## src/rtl/mcpu_bus_unit.sv

```systemverilog
`timescale 1ns/1ps
`default_nettype none
// ============================================================================
// Module   : mcpu_bus_unit
// Brief    : Sequenced memory/IO access engine for the multicycle MIPS core.
// Revision : 1.0 - initial release
// ============================================================================
module mcpu_bus_unit #(
  parameter int ADDR_W  = 32,
  parameter int TO_W    = 8,
  parameter int TIMEOUT = 255
) (
  input  logic              clk,
  input  logic              reset,
  input  logic              req,
  input  logic              we,
  input  logic              fetch,
  input  logic [1:0]        size,
  input  logic              unsigned_ld,
  input  logic [ADDR_W-1:0] addr,
  input  logic [31:0]       wdata,
  output logic              busy,
  output logic              done,
  output logic [31:0]       rdata,
  output logic [31:0]       inst,
  output logic              fault,
  output logic [1:0]        fault_code,
  output logic [1:0]        state,
  output logic              mem_req,
  output logic              mem_w,
  output logic [3:0]        mem_be,
  output logic [ADDR_W-1:0] Addr_out,
  output logic [31:0]       Data_out,
  input  logic [31:0]       Data_in,
  input  logic              MIO_ready
);

  typedef enum logic [1:0] {
    S_IDLE     = 2'b00,
    S_ACCESS   = 2'b01,
    S_COMPLETE = 2'b10,
    S_FAULT    = 2'b11
  } state_t;

  localparam logic [TO_W-1:0] c_TO_LAST = (TIMEOUT > 0) ? TO_W'(TIMEOUT - 1) : '0;

  state_t            r_state;
  state_t            w_next;
  logic              r_store;
  logic              r_fetch;
  logic [1:0]        r_size;
  logic              r_uns;
  logic [ADDR_W-1:0] r_addr;
  logic [31:0]       r_wdata;
  logic [TO_W-1:0]   r_cnt;
  logic [31:0]       r_rdata;
  logic [31:0]       r_inst;
  logic [1:0]        r_fcode;

  logic [1:0]        w_size_eff;
  logic              w_misalign;
  logic              w_timeout;
  logic [7:0]        w_lane_b;
  logic [15:0]       w_lane_h;
  logic [31:0]       w_ld;
  logic [3:0]        w_be;
  logic [31:0]       w_dout;

  // A fetch is always a word load regardless of the size/we inputs.
  assign w_size_eff = fetch ? 2'b10 : size;
  assign w_misalign = (w_size_eff == 2'b11)
                    | ((w_size_eff == 2'b01) & addr[0])
                    | ((w_size_eff == 2'b10) & (|addr[1:0]));
  assign w_timeout  = (TIMEOUT != 0) && (r_cnt == c_TO_LAST);

  assign w_lane_b = Data_in[{r_addr[1:0], 3'b000} +: 8];
  assign w_lane_h = Data_in[{r_addr[1], 4'b0000} +: 16];

  always_comb begin
    w_ld   = Data_in;
    w_be   = 4'b1111;
    w_dout = r_wdata;
    case (r_size)
      2'b00: begin
        w_ld   = {{24{~r_uns & w_lane_b[7]}}, w_lane_b};
        w_be   = 4'b0001 << r_addr[1:0];
        w_dout = {4{r_wdata[7:0]}};
      end
      2'b01: begin
        w_ld   = {{16{~r_uns & w_lane_h[15]}}, w_lane_h};
        w_be   = 4'b0011 << {r_addr[1], 1'b0};
        w_dout = {2{r_wdata[15:0]}};
      end
      default: ;
    endcase
  end

  always_ff @(posedge clk or negedge reset) begin
    if (!reset) begin
      r_state <= S_IDLE;
    end else begin
      r_state <= w_next;
    end
  end

  always_comb begin
    w_next     = r_state;
    busy       = 1'b0;
    done       = 1'b0;
    fault      = 1'b0;
    mem_req    = 1'b0;
    mem_w      = 1'b0;
    mem_be     = 4'b0000;
    Addr_out   = '0;
    Data_out   = 32'h0;
    case (r_state)
      S_IDLE: begin
        if (req) w_next = w_misalign ? S_FAULT : S_ACCESS;
      end
      S_ACCESS: begin
        busy     = 1'b1;
        mem_req  = 1'b1;
        mem_w    = r_store;
        mem_be   = w_be;
        Addr_out = {r_addr[ADDR_W-1:2], 2'b00};
        Data_out = w_dout;
        // Ready wins over an expiring wait counter on the same edge.
        if (MIO_ready)      w_next = S_COMPLETE;
        else if (w_timeout) w_next = S_FAULT;
      end
      S_COMPLETE: begin
        busy   = 1'b1;
        done   = 1'b1;
        w_next = S_IDLE;
      end
      default: begin
        busy   = 1'b1;
        done   = 1'b1;
        fault  = 1'b1;
        w_next = S_IDLE;
      end
    endcase
  end

  always_ff @(posedge clk or negedge reset) begin
    if (!reset) begin
      r_store <= 1'b0;
      r_fetch <= 1'b0;
      r_size  <= 2'b00;
      r_uns   <= 1'b0;
      r_addr  <= '0;
      r_wdata <= 32'h0;
      r_cnt   <= '0;
      r_rdata <= 32'h0;
      r_inst  <= 32'h0;
      r_fcode <= 2'b00;
    end else begin
      if (r_state == S_IDLE && req) begin
        r_store <= we & ~fetch;
        r_fetch <= fetch;
        r_size  <= w_size_eff;
        r_uns   <= unsigned_ld;
        r_addr  <= addr;
        r_wdata <= wdata;
        r_cnt   <= '0;
        if (w_misalign) r_fcode <= 2'b01;
      end
      if (r_state == S_ACCESS) begin
        if (MIO_ready) begin
          if (!r_store) r_rdata <= w_ld;
          if (r_fetch)  r_inst  <= w_ld;
          r_fcode <= 2'b00;
        end else if (TIMEOUT != 0) begin
          if (w_timeout) r_fcode <= 2'b10;
          else           r_cnt   <= r_cnt + 1'b1;
        end
      end
    end
  end

  assign state      = r_state;
  assign rdata      = r_rdata;
  assign inst       = r_inst;
  assign fault_code = r_fcode;

endmodule
`default_nettype wire

```

## config.mk

```make
export PLATFORM = ihp-sg13g2
export DESIGN_NAME = mcpu_bus_unit
export DESIGN_NICKNAME = d
export VERILOG_FILES = /design/src/rtl/mcpu_bus_unit.sv
export SDC_FILE = /design/constraint.sdc
export NUM_CORES = 1
export LEC_CHECK = 0
export BUFFER_PORTS_ARGS = -buffer_cell sg13g2_buf_2
export CAP_MARGIN = 0
export CORE_MARGIN = 24
export CORE_UTILIZATION = 50
export CTS_CLUSTER_DIAMETER = 50
export DETAILED_ROUTE_END_ITERATION = 16
export PLACE_DENSITY_LB_ADDON = 0.1
export SLEW_MARGIN = 15
export SYNTH_ARGS = -nofsm -noshare
export SYNTH_HDL_FRONTEND = slang
export SYNTH_SLANG_ARGS = --single-unit
```

## constraint.sdc

```tcl
create_clock -name clk -period 1.65 [get_ports clk]
set_input_delay 0.2475 -clock clk [delete_from_list [all_inputs] [get_ports clk]]
set_output_delay 0.2475 -clock clk [all_outputs]
set_load 0.005 [all_outputs]
```

==> impl_metrics.py, run 1 <==
metrics = {
    "clock_network": {
        "clk_latency_ns": 0.37,
        "cts_tree": "done",
        "cts_buffers": 49,
        "cts_root_buffer": "buf_8",
        "clk_pin_slew_ns": 0.02,
        "clockBufferDepth": 3,
        "htreeDepth": 5,
        "cts.sinks": 145,
        "cts_hold_buf": 0,
    },
    "min_path": {
        "hp-start": "we",
        "hold_end": "r_store",
        "hold_path_class": "primary input to flip-flop",
        "hold_path_depth": 3,
    },
    "placement": {
        "place_area_um2": 15700,
        "place_inst": 1020,
        "dp.final_hpwl_um": 28600,
        "place.port_buffers": 243,
        "place_ws_ns": 0.202,
        "place_congestion": 0.613,
    },
    "status": {
        "violations": "fanout limit",
        "status": "finished, violations left",
    },
    "synth": {
        "synth-compound-area-share_pct": 11.5,
        "ys_seq_area_share_pct": 54.3,
        "muxShareOfSynthArea_pct": 12.1,
        "yosysWarnings": 1,
        "yosys.area_share.simple_pct": 15.3,
        "ys_seq_elements": 145,
        "syn_area_um2": 13100,
        "synthCells": 734,
        "avgSynthCellArea_um2": 17.8,
        "synth_xor_area_share_pct": 0.111,
        "synth_comb_area_leader": "simple AND/OR/NAND/NOR gates",
        "synth.distinct_cells": 32,
    },
    "finish": {
        "utilization_pct": 67.5,
        "fillers": 1224,
        "stdcell_area_um2": 17300,
        "post_route_cells_drive_above_1_share_pct": 30.7,
        "nets": 1178,
        "n_antenna_cell": 0,
        "fin_cells": 1086,
        "syn_to_final_growth_pct": 32.5,
    },
    "worst_setup_path": {
        "critical_path_arrival_ns": 1.30,
        "rr_endpoint": "inst[13]",
        "cp-end-kind": "primary output",
        "r2r_start": "state[1]",
        "worstSetupPathType": "flip-flop to primary output",
        "start_kind": "flip-flop",
        "critPathMaxFanout": 8,
        "ff2ff_setup_slack_ns": 0.25,
        "worstRegToRegCells": 7,
        "crit_required_ns": 1.40,
    },
    "die": {
        "initial_core_util_pct": 51.0,
        "tapCellCount": 0,
        "die_area_um2": 44000,
        "dieWidth_um": 210,
        "die_h_um": 210,
        "rows": 42,
        "core_um2": 25700,
        "boundaryPins": 246,
    },
    "sta": {
        "worst_slew_pin_slew_ns": 0.401,
        "setup_violations": 0,
        "slew_violations": 0,
        "post-route-period-util_pct": 93.9,
        "drv_fanout": 1,
        "rsz0062_at_grt": "yes",
        "fin_crit_ns": 1.55,
        "clock-skew-final_ns": 0.00980,
        "hold_violations": 0,
        "finalWorstSetupSlack_ns": 0.100,
        "fmax_ghz": 0.645,
        "max_slew_margin_pct": 84.0,
    },
    "route": {
        "drc": 0,
        "vias": 6599,
        "avgViaCountPerCell": 6.08,
        "post_drt_wl_per_cell_um": 32.3,
        "drtIter0Drc": 317,
        "routed_wl_um": 35100,
        "dr.pass1.iters": 4,
        "ant_nets": 0,
    },
    "pwr": {
        "peakVddDrop_uv": 56200,
        "finalPower_mw": 17.0,
        "power_density_nw_per_um2": 981,
        "p_leak_nw": 660,
    },
    "grt": {
        "antenna_found_initial": 0,
        "grt_pass1_wl_um": 52000,
        "grt_pass1_vias": 6890,
        "grt_remaining_overflow": 0,
        "grt_max_degree": 17,
        "track_usage_pct": 10.4,
    },
    "flow_run": {
        "drv_cap": 0,
    },
}
state kept, by name (all words and copies together), names as in the netlist:
name,cells
fault_code,2
inst,32
r_cnt,8
rdata,32
r_uns,1
r_wdata,32
state,2
r_store,1
r_fetch,1
r_addr,32
r_size,2
area by class of cell:
cell class                      count  area, µm²  share of cell area, %
Tie cell                            2       14.5                 0.0837
Timing Repair Buffer              346       3140                   18.1
Clock buffer                       49       1500                   8.67
Sequential cell                   145       7110                   41.0
Multi-Input combinational cell    462       5120                   29.5
Inverter                           67        372                   2.14
Clock inverter                     15       81.6                  0.471
worst max-delay path by stage:
stage               depth (start not counted)           end  slack (ns)       from
floorplan                                   7     rdata[28]        0.42  MIO_ready
global placement                            7  Data_out[13]        0.26   state[1]
detailed placement                          7  Data_out[20]        0.20   state[1]
CTS                                         4     mem_be[0]       0.007  r_addr[0]
global route                                5  Data_out[10]     -0.0002  r_size[0]
finish                                      5  Data_out[10]        0.10  r_size[0]
critical path: stages, from the launching register on:
cell and delay [ns]:
dfrbpq_1 0.26, buf_2 0.19, or2_2 0.19, nand2_1 0.07
a21oi_1 0.12, buf_2 0.11
cell usage in the layout (no fill, tap or decap), types with 3 or more instances in the layout:
cell	synthesis	layout
a221oi_1	39	39
nor2_1	37	37
nand2_1	105	105
a21o_1	3	3
mux2_1	87	87
or2_1	4	3
dfrbpq_1	145	144
nand3_1	3	3
nor2b_1	4	4
inv_1	66	80
buf_2	7	259
buf_4	2	6
a21oi_1	31	29
buf_16	0	17
buf_8	3	38
and2_1	47	47
nand2b_1	10	9
nor4_1	3	3
and3_1	8	8
o21ai_1	37	37
buf_1	47	75
nor3_1	4	4
a22oi_1	26	26
cell usage after synthesis, drive strengths merged:
| cell | instances | area, µm² |
|---|---|---|
| nand3b | 2 | 25.4 |
| or3 | 1 | 12.7 |
| a221oi | 39 | 566 |
| nand3 | 3 | 27.2 |
| and3 | 10 | 127 |
| a22oi | 26 | 282 |
| inv | 67 | 370 |
| and2 | 47 | 426 |
| nand2b | 10 | 90.7 |
| nor2b | 4 | 36.3 |
| a21o | 3 | 38.1 |
| buf | 59 | 504 |
| o21ai | 37 | 336 |
| tielo | 1 | 7.26 |
| nor3 | 6 | 68.9 |
| xnor2 | 1 | 14.5 |
| and4 | 2 | 29.0 |
| nor2 | 37 | 269 |
| dfrbpq | 145 | 7100 |
| nor4 | 5 | 76.2 |
| nand4 | 2 | 21.8 |
| or2 | 4 | 36.3 |
| nand2 | 105 | 762 |
| mux2 | 87 | 1580 |
| a21oi | 31 | 281 |
timing repair:
| item | CTS | global route |
|---|---|---|
| pin swaps | 0 | 1 |
| setup buffers | 1 | 1 |
| endpoints found under the setup margin | 38 | 43 |
| gates resized for setup | 12 | 9 |
metal layers:
metal / wire length, µm / up-vias / track usage, %
Metal1: - / 3309 / -
Metal2: 17500 / 3131 / 24.8
Metal3: 16600 / 159 / 17.6
Metal4: 949 / 0 / 0.0592
Metal5: 0 / - / 0
power breakdown:
| group | internal [mW] | switching, mW |
|---|---|---|
| logic | 2.59 | 2.51 |
| registers | 7.02 | 0.717 |
| clock network | 2.90 | 1.27 |
cell families (layout without fill, tap and decap cells):
kind of cell / count (synthesis) / count (layout)
AND/OR/NAND/NOR: 238 / 238
other: 1 / 2
multiplexers: 87 / 87
AO/OA/AOI/OAI: 136 / 136
XOR/XNOR: 1 / 1
buffers and inverters: 126 / 477
flip-flops: 145 / 145
stage by stage:
stage               hold slack, ns    TNS, ns
finish                      0.0723          0
CTS                         0.0460          0
detailed placement           0.275          0
floorplan                    0.270          0
global route                0.0393  -0.000244
global placement             0.272          0
Power figures use the tool's default switching activity.
==> inputs of run 2 (changes only) <==
==> constraint.sdc (replaced) <==
create_clock -name clk -period 1.7 [get_ports clk]
set_input_delay 0.255 -clock clk [delete_from_list [all_inputs] [get_ports clk]]
set_output_delay 0.255 -clock clk [all_outputs]
set_load 0.005 [all_outputs]
==> run 2 against run 1 <==
  * The flow still finishes with violations (fanout limit)
  * Critical path depth is 1 higher
  * Worst setup slack better by 0.026 ns
  * Core utilization is 0.69 points lower
==> impl_metrics.py, run 2 (synthesis results as in run 1) <==
metrics = {
    "worst_setup_path": {
        "crit_path_cell_trace": "nand2b_2 > buf_2 > buf_2 > buf_2 > a21oi_1 > buf_2",
        "crit_required_ns": 1.44,
        "crit_top_cell": "buf_2",
        "worstSetupPathType": "flip-flop to primary output",
        "path_buf_inv": 4,
        "worstRegToRegCells": 5,
        "critical_path_arrival_ns": 1.32,
        "start_kind": "flip-flop",
        "critPathSlowestCell": "dfrbpq_1",
        "max_stage_delay_ns": 0.20,
        "cp-end-kind": "primary output",
        "critPathMaxFanout": 8,
        "cp_num_cells": 6,
        "rr_endpoint": "rdata[29]",
        "ff2ff_setup_slack_ns": 0.27,
        "crit_family": "buffers and inverters",
        "r2r_start": "state[0]",
    },
    "grt": {
        "grt_pass1_wl_um": 50900,
        "grt_pass1_vias": 6872,
        "grt_remaining_overflow": 0,
        "antenna_found_initial": 0,
        "track_usage_pct": 10.2,
        "grt_max_degree": 17,
    },
    "clock_network": {
        "htreeDepth": 5,
        "clockBufferDepth": 3,
        "clk_pin_slew_ns": 0.03,
        "cts_tree": "done",
        "cts_root_buffer": "buf_8",
        "clk_latency_ns": 0.37,
        "cts.sinks": 145,
        "cts_buffers": 49,
    },
    "placement": {
        "place_ws_ns": 0.203,
        "place_inst": 1015,
        "place_congestion": 0.615,
        "place.port_buffers": 243,
        "dp.final_hpwl_um": 27900,
    },
    "route": {
        "avgViaCountPerCell": 6.01,
        "drc": 0,
        "ant_nets": 0,
        "dr.pass1.iters": 5,
        "routed_wl_um": 34500,
        "vias": 6508,
        "post_drt_wl_per_cell_um": 31.9,
        "drtIter0Drc": 362,
    },
    "sta": {
        "hold_violations": 0,
        "slew_violations": 0,
        "worst_slew_pin_slew_ns": 0.337,
        "rsz0062_at_grt": "no",
        "tns_ns": 0,
        "max_slew_margin_pct": 86.5,
        "clock-skew-final_ns": 0.00666,
        "setup_violations": 0,
        "finalWorstSetupSlack_ns": 0.126,
        "drv_fanout": 1,
        "fmax_ghz": 0.635,
        "post-route-period-util_pct": 92.6,
        "fin_crit_ns": 1.57,
    },
    "finish": {
        "multiInputGateArea_um2": 5120,
        "fin_cells": 1082,
        "final-seq-area_um2": 7110,
        "syn_to_final_growth_pct": 31.2,
        "layout_common_cells": "259 x buf_2, 143 x dfrbpq_1, 105 x nand2_1, 87 x mux2_1",
        "final_common_cell": "buf_2",
        "fillers": 1264,
        "nets": 1174,
        "n_antenna_cell": 0,
        "post_route_cells_drive_above_1_share_pct": 29.9,
    },
    "flow_run": {
        "drv_cap": 0,
    },
    "status": {
        "status": "finished, violations left",
        "violations": "fanout limit",
    },
    "min_path": {
        "hold_end": "r_store",
        "hold_path_depth": 3,
        "hp-start": "we",
        "hold_path_class": "primary input to flip-flop",
    },
    "die": {
        "die_h_um": 210,
        "initial_core_util_pct": 51.0,
        "core_um2": 25700,
        "die_area_um2": 44000,
        "rows": 42,
        "tapCellCount": 0,
        "dieWidth_um": 210,
        "boundaryPins": 246,
    },
    "pwr": {
        "p_leak_nw": 660,
        "peakVddDrop_uv": 36000,
        "power_density_nw_per_um2": 954,
    },
}
run 2: changes by cell type in the layout (fill, tap and decap cells not counted), sizes merged:
cell	previous run	this run
buf	395	391
run 2: layer usage:
metal / wire length [µm] / global-route usage, %
Metal5: 6 / 0
Metal4: 784 / 0.148
Metal3: 16500 / 17.3
Metal2: 17200 / 24.1
run 2: repair_timing:
item / CTS / global route
pin swaps: 0 / 1
setup endpoints to repair: 27 / 29
setup buffers: 2 / 1
resized for setup: 6 / 12
hold buffers: 0 / 0
run 2: final cells by class:
| cell class | instances | area share, % |
|---|---|---|
| Clock inverter | 15 | 0.476 |
| Sequential cell | 145 | 41.4 |
| Tie cell | 2 | 0.0845 |
| Inverter | 67 | 2.17 |
| Clock buffer | 49 | 8.76 |
| Timing Repair Buffer | 342 | 17.3 |
| Multi-Input combinational cell | 462 | 29.8 |
run 2: metrics by stage:
stage / utilization, % / cell area, µm² / total power, mW / hold WS, ns
after floorplan: - / 13100 / 10.1 / 0.270
after global placement: 60.4 / 15500 / 12.2 / 0.271
after detailed placement: 60.4 / 15500 / 12.3 / 0.276
after CTS: 66.7 / 17100 / 16.4 / 0.0487
after global routing: 66.9 / 17200 / 17.2 / 0.0445
final: 66.9 / 17200 / 16.4 / 0.0772
run 2: worst max-delay path by stage:
stage / from / end
finish: state[1] / Data_out[8]
global route: state[1] / Data_out[29]
CTS: r_size[1] / Data_out[29]
detailed placement: MIO_ready / rdata[29]
global placement: MIO_ready / rdata[28]
floorplan: MIO_ready / rdata[28]
run 2: where the power goes:
group | internal, mW | switching, mW
sequential | 6.82 | 0.698
clock | 2.81 | 1.21
combinational | 2.45 | 2.39
run 2: worst register-to-register path, stage by stage, from the launching register on:
cell      delay [ns]
dfrbpq_1        0.23
nand3b_1        0.15
or2_1           0.22
nor4_2          0.35
buf_1           0.24
a221oi_1        0.11
==> inputs of run 3 (changes only) <==
--- a/config.mk
+++ b/config.mk
@@ -9,9 +9,10 @@
 export CAP_MARGIN = 0
 export CORE_MARGIN = 24
 export CORE_UTILIZATION = 50
-export CTS_CLUSTER_DIAMETER = 50
 export DETAILED_ROUTE_END_ITERATION = 16
 export PLACE_DENSITY_LB_ADDON = 0.1
+export REMOVE_ABC_BUFFERS = 1
+export SKIP_CTS_REPAIR_TIMING = 1
 export SLEW_MARGIN = 15
 export SYNTH_ARGS = -nofsm -noshare
 export SYNTH_HDL_FRONTEND = slang
==> run 3 against run 2 <==
  * The run still ends with fanout limit unresolved
  * Non-clock buffer count increased by 9
  * Register-to-register slack improved by 0.03 ns
  * Global-route usage is 0.20 points lower
  * Sequential share of layout area fell by 0.16 points
  * Fmax down 0.62%
  * Hold slack lost 0.011 ns
  * Cell count grew 0.83%
  * Final area increased by 0.35%
  * Power hardly changed
==> impl_metrics.py, run 3 (synthesis results as in run 1) <==
metrics = {
    "status": {
        "status": "finished, violations left",
        "violations": "fanout limit",
    },
    "sta": {
        "finalWorstSetupSlack_ns": 0.116,
        "slew_violations": 0,
        "setup_violations": 0,
        "rsz0062_at_grt": "no",
        "post-route-period-util_pct": 93.1,
        "worst_slew_pin_slew_ns": 0.449,
        "hold_ws_ns": 0.0658,
        "hold_violations": 0,
        "fmax_ghz": 0.631,
        "max_slew_margin_pct": 82.1,
        "drv_fanout": 1,
        "clock-skew-final_ns": 0.00641,
        "fin_crit_ns": 1.58,
    },
    "worst_setup_path": {
        "crit_required_ns": 1.44,
        "worstSetupPathType": "flip-flop to primary output",
        "critPathMaxFanout": 8,
        "cp-end-kind": "primary output",
        "critical_path_arrival_ns": 1.33,
        "start_kind": "flip-flop",
    },
    "flow_run": {
        "drv_cap": 0,
    },
    "finish": {
        "n_antenna_cell": 0,
        "syn_to_final_growth_pct": 31.6,
        "post_route_cells_drive_above_1_share_pct": 29.5,
        "fillers": 1265,
        "stdcell_area_um2": 17200,
        "layout_common_cells": "260 x buf_2, 145 x dfrbpq_1, 105 x nand2_1, 88 x buf_1, 87 x mux2_1",
        "fin_cells": 1091,
        "final_common_cell": "buf_2",
        "nets": 1183,
    },
    "grt": {
        "grt_pass1_vias": 6886,
        "grt_remaining_overflow": 0,
        "track_usage_pct": 10.0,
        "grt_max_degree": 17,
        "grt_pass1_wl_um": 50000,
        "antenna_found_initial": 0,
    },
    "route": {
        "drtIter0Drc": 412,
        "dr.pass1.iters": 4,
        "routed_wl_um": 34100,
        "routed-wl-metal3_um": 15700,
        "ant_nets": 0,
        "avgViaCountPerCell": 6.00,
        "post_drt_wl_per_cell_um": 31.3,
        "wl_metal2_um": 17400,
        "vias": 6548,
        "drc": 0,
        "wl_metal4_um": 962,
    },
    "clock_network": {
        "cts_buffers": 49,
        "clk_pin_slew_ns": 0.03,
        "clockBufferDepth": 3,
        "htreeDepth": 5,
        "cts.sinks": 145,
        "cts_root_buffer": "buf_8",
        "cts_tree": "done",
        "clk_latency_ns": 0.37,
    },
    "die": {
        "die_area_um2": 44000,
        "core_um2": 25700,
        "initial_core_util_pct": 51.0,
        "tapCellCount": 0,
        "rows": 42,
        "dieWidth_um": 210,
        "die_h_um": 210,
        "boundaryPins": 246,
    },
    "placement": {
        "place_area_um2": 15600,
        "place.port_buffers": 243,
        "dp.final_hpwl_um": 27700,
        "place_inst": 1025,
        "place_ws_ns": 0.263,
        "place_congestion": 0.599,
    },
    "pwr": {
        "comb_power_share_pct": 29.6,
        "switching_share_pct": 26.2,
        "peakVddDrop_uv": 14200,
        "p_switching_mw": 4.29,
        "seqPwrFrac_pct": 45.8,
        "p_clk_share_pct": 24.6,
        "power_density_nw_per_um2": 951,
        "power.internal_mw": 12.1,
        "p_leak_nw": 656,
    },
    "min_path": {
        "hold_path_class": "primary input to flip-flop",
    },
}
## run 3: changes by cell type in the layout (fill, tap and decap cells not counted), sizes merged
cell	before	now
buf	391	400
## run 3: power groups by stage
| stage | clock (mW) | sequential [mW] | combinational, mW |
|---|---|---|---|
| 6_report | 4.04 | 7.50 | 4.84 |
| 5_1_grt | 4.24 | 7.63 | 5.34 |
| 4_1_cts | 4.08 | 7.51 | 4.84 |
| 3_5_place_dp | 0 | 7.53 | 4.82 |
| 3_3_place_gp | 0 | 7.49 | 4.71 |
| 2_1_floorplan | 0 | 7.42 | 2.64 |
## run 3: path summary, 6_finish.rpt
| check | from | end | slack (ns) | cells after the start |
|---|---|---|---|---|
| setup reg to reg | state[1] | inst[16] | 0.30 | 9 |
| max in group asynchronous | reset | rdata[8] | 0.97 | 3 |
| hold / removal | we | r_store | 0.07 | 3 |
| hold reg to reg | inst[3] | inst[3] | 0.28 | 2 |
| setup / recovery | state[1] | Addr_out[20] | 0.12 | 7 |
| min in group asynchronous | reset | r_addr[15] | 0.26 | 2 |
## run 3: area by class of cell
class | count | area [µm²] | share of cell area (%)
sequential | 145 | 7100 | 41.2
tie | 2 | 14.5 | 0.0842
inverter | 67 | 372 | 2.16
clock inverter | 15 | 81.6 | 0.474
timing repair buffer | 351 | 3040 | 17.6
multi-input combinational | 462 | 5110 | 29.7
clock buffer | 49 | 1500 | 8.73
## run 3: worst max-delay path, stage by stage, from the launching register on
cell      delay (ns)
dfrbpq_1        0.21
nand2b_2        0.13
buf_2           0.09
inv_4           0.04
buf_2           0.13
buf_1           0.15
and2_1          0.12
buf_2           0.08
## run 3: metrics by stage
step	power, mW	util, %	TNS, ns
global route	17.2	67.1	0
detailed placement	12.4	60.7	0
finish	16.4	67.1	0
CTS	16.4	66.9	-3.03
floorplan	10.1	-	-88.08
global placement	12.2	60.7	0
## run 3: per-layer routing
metal / global-route usage, % / share of wire (%)
Metal4: 0.267 / 2.8
Metal2: 24.2 / 51
Metal5: 0 / 0
Metal3: 16.4 / 46
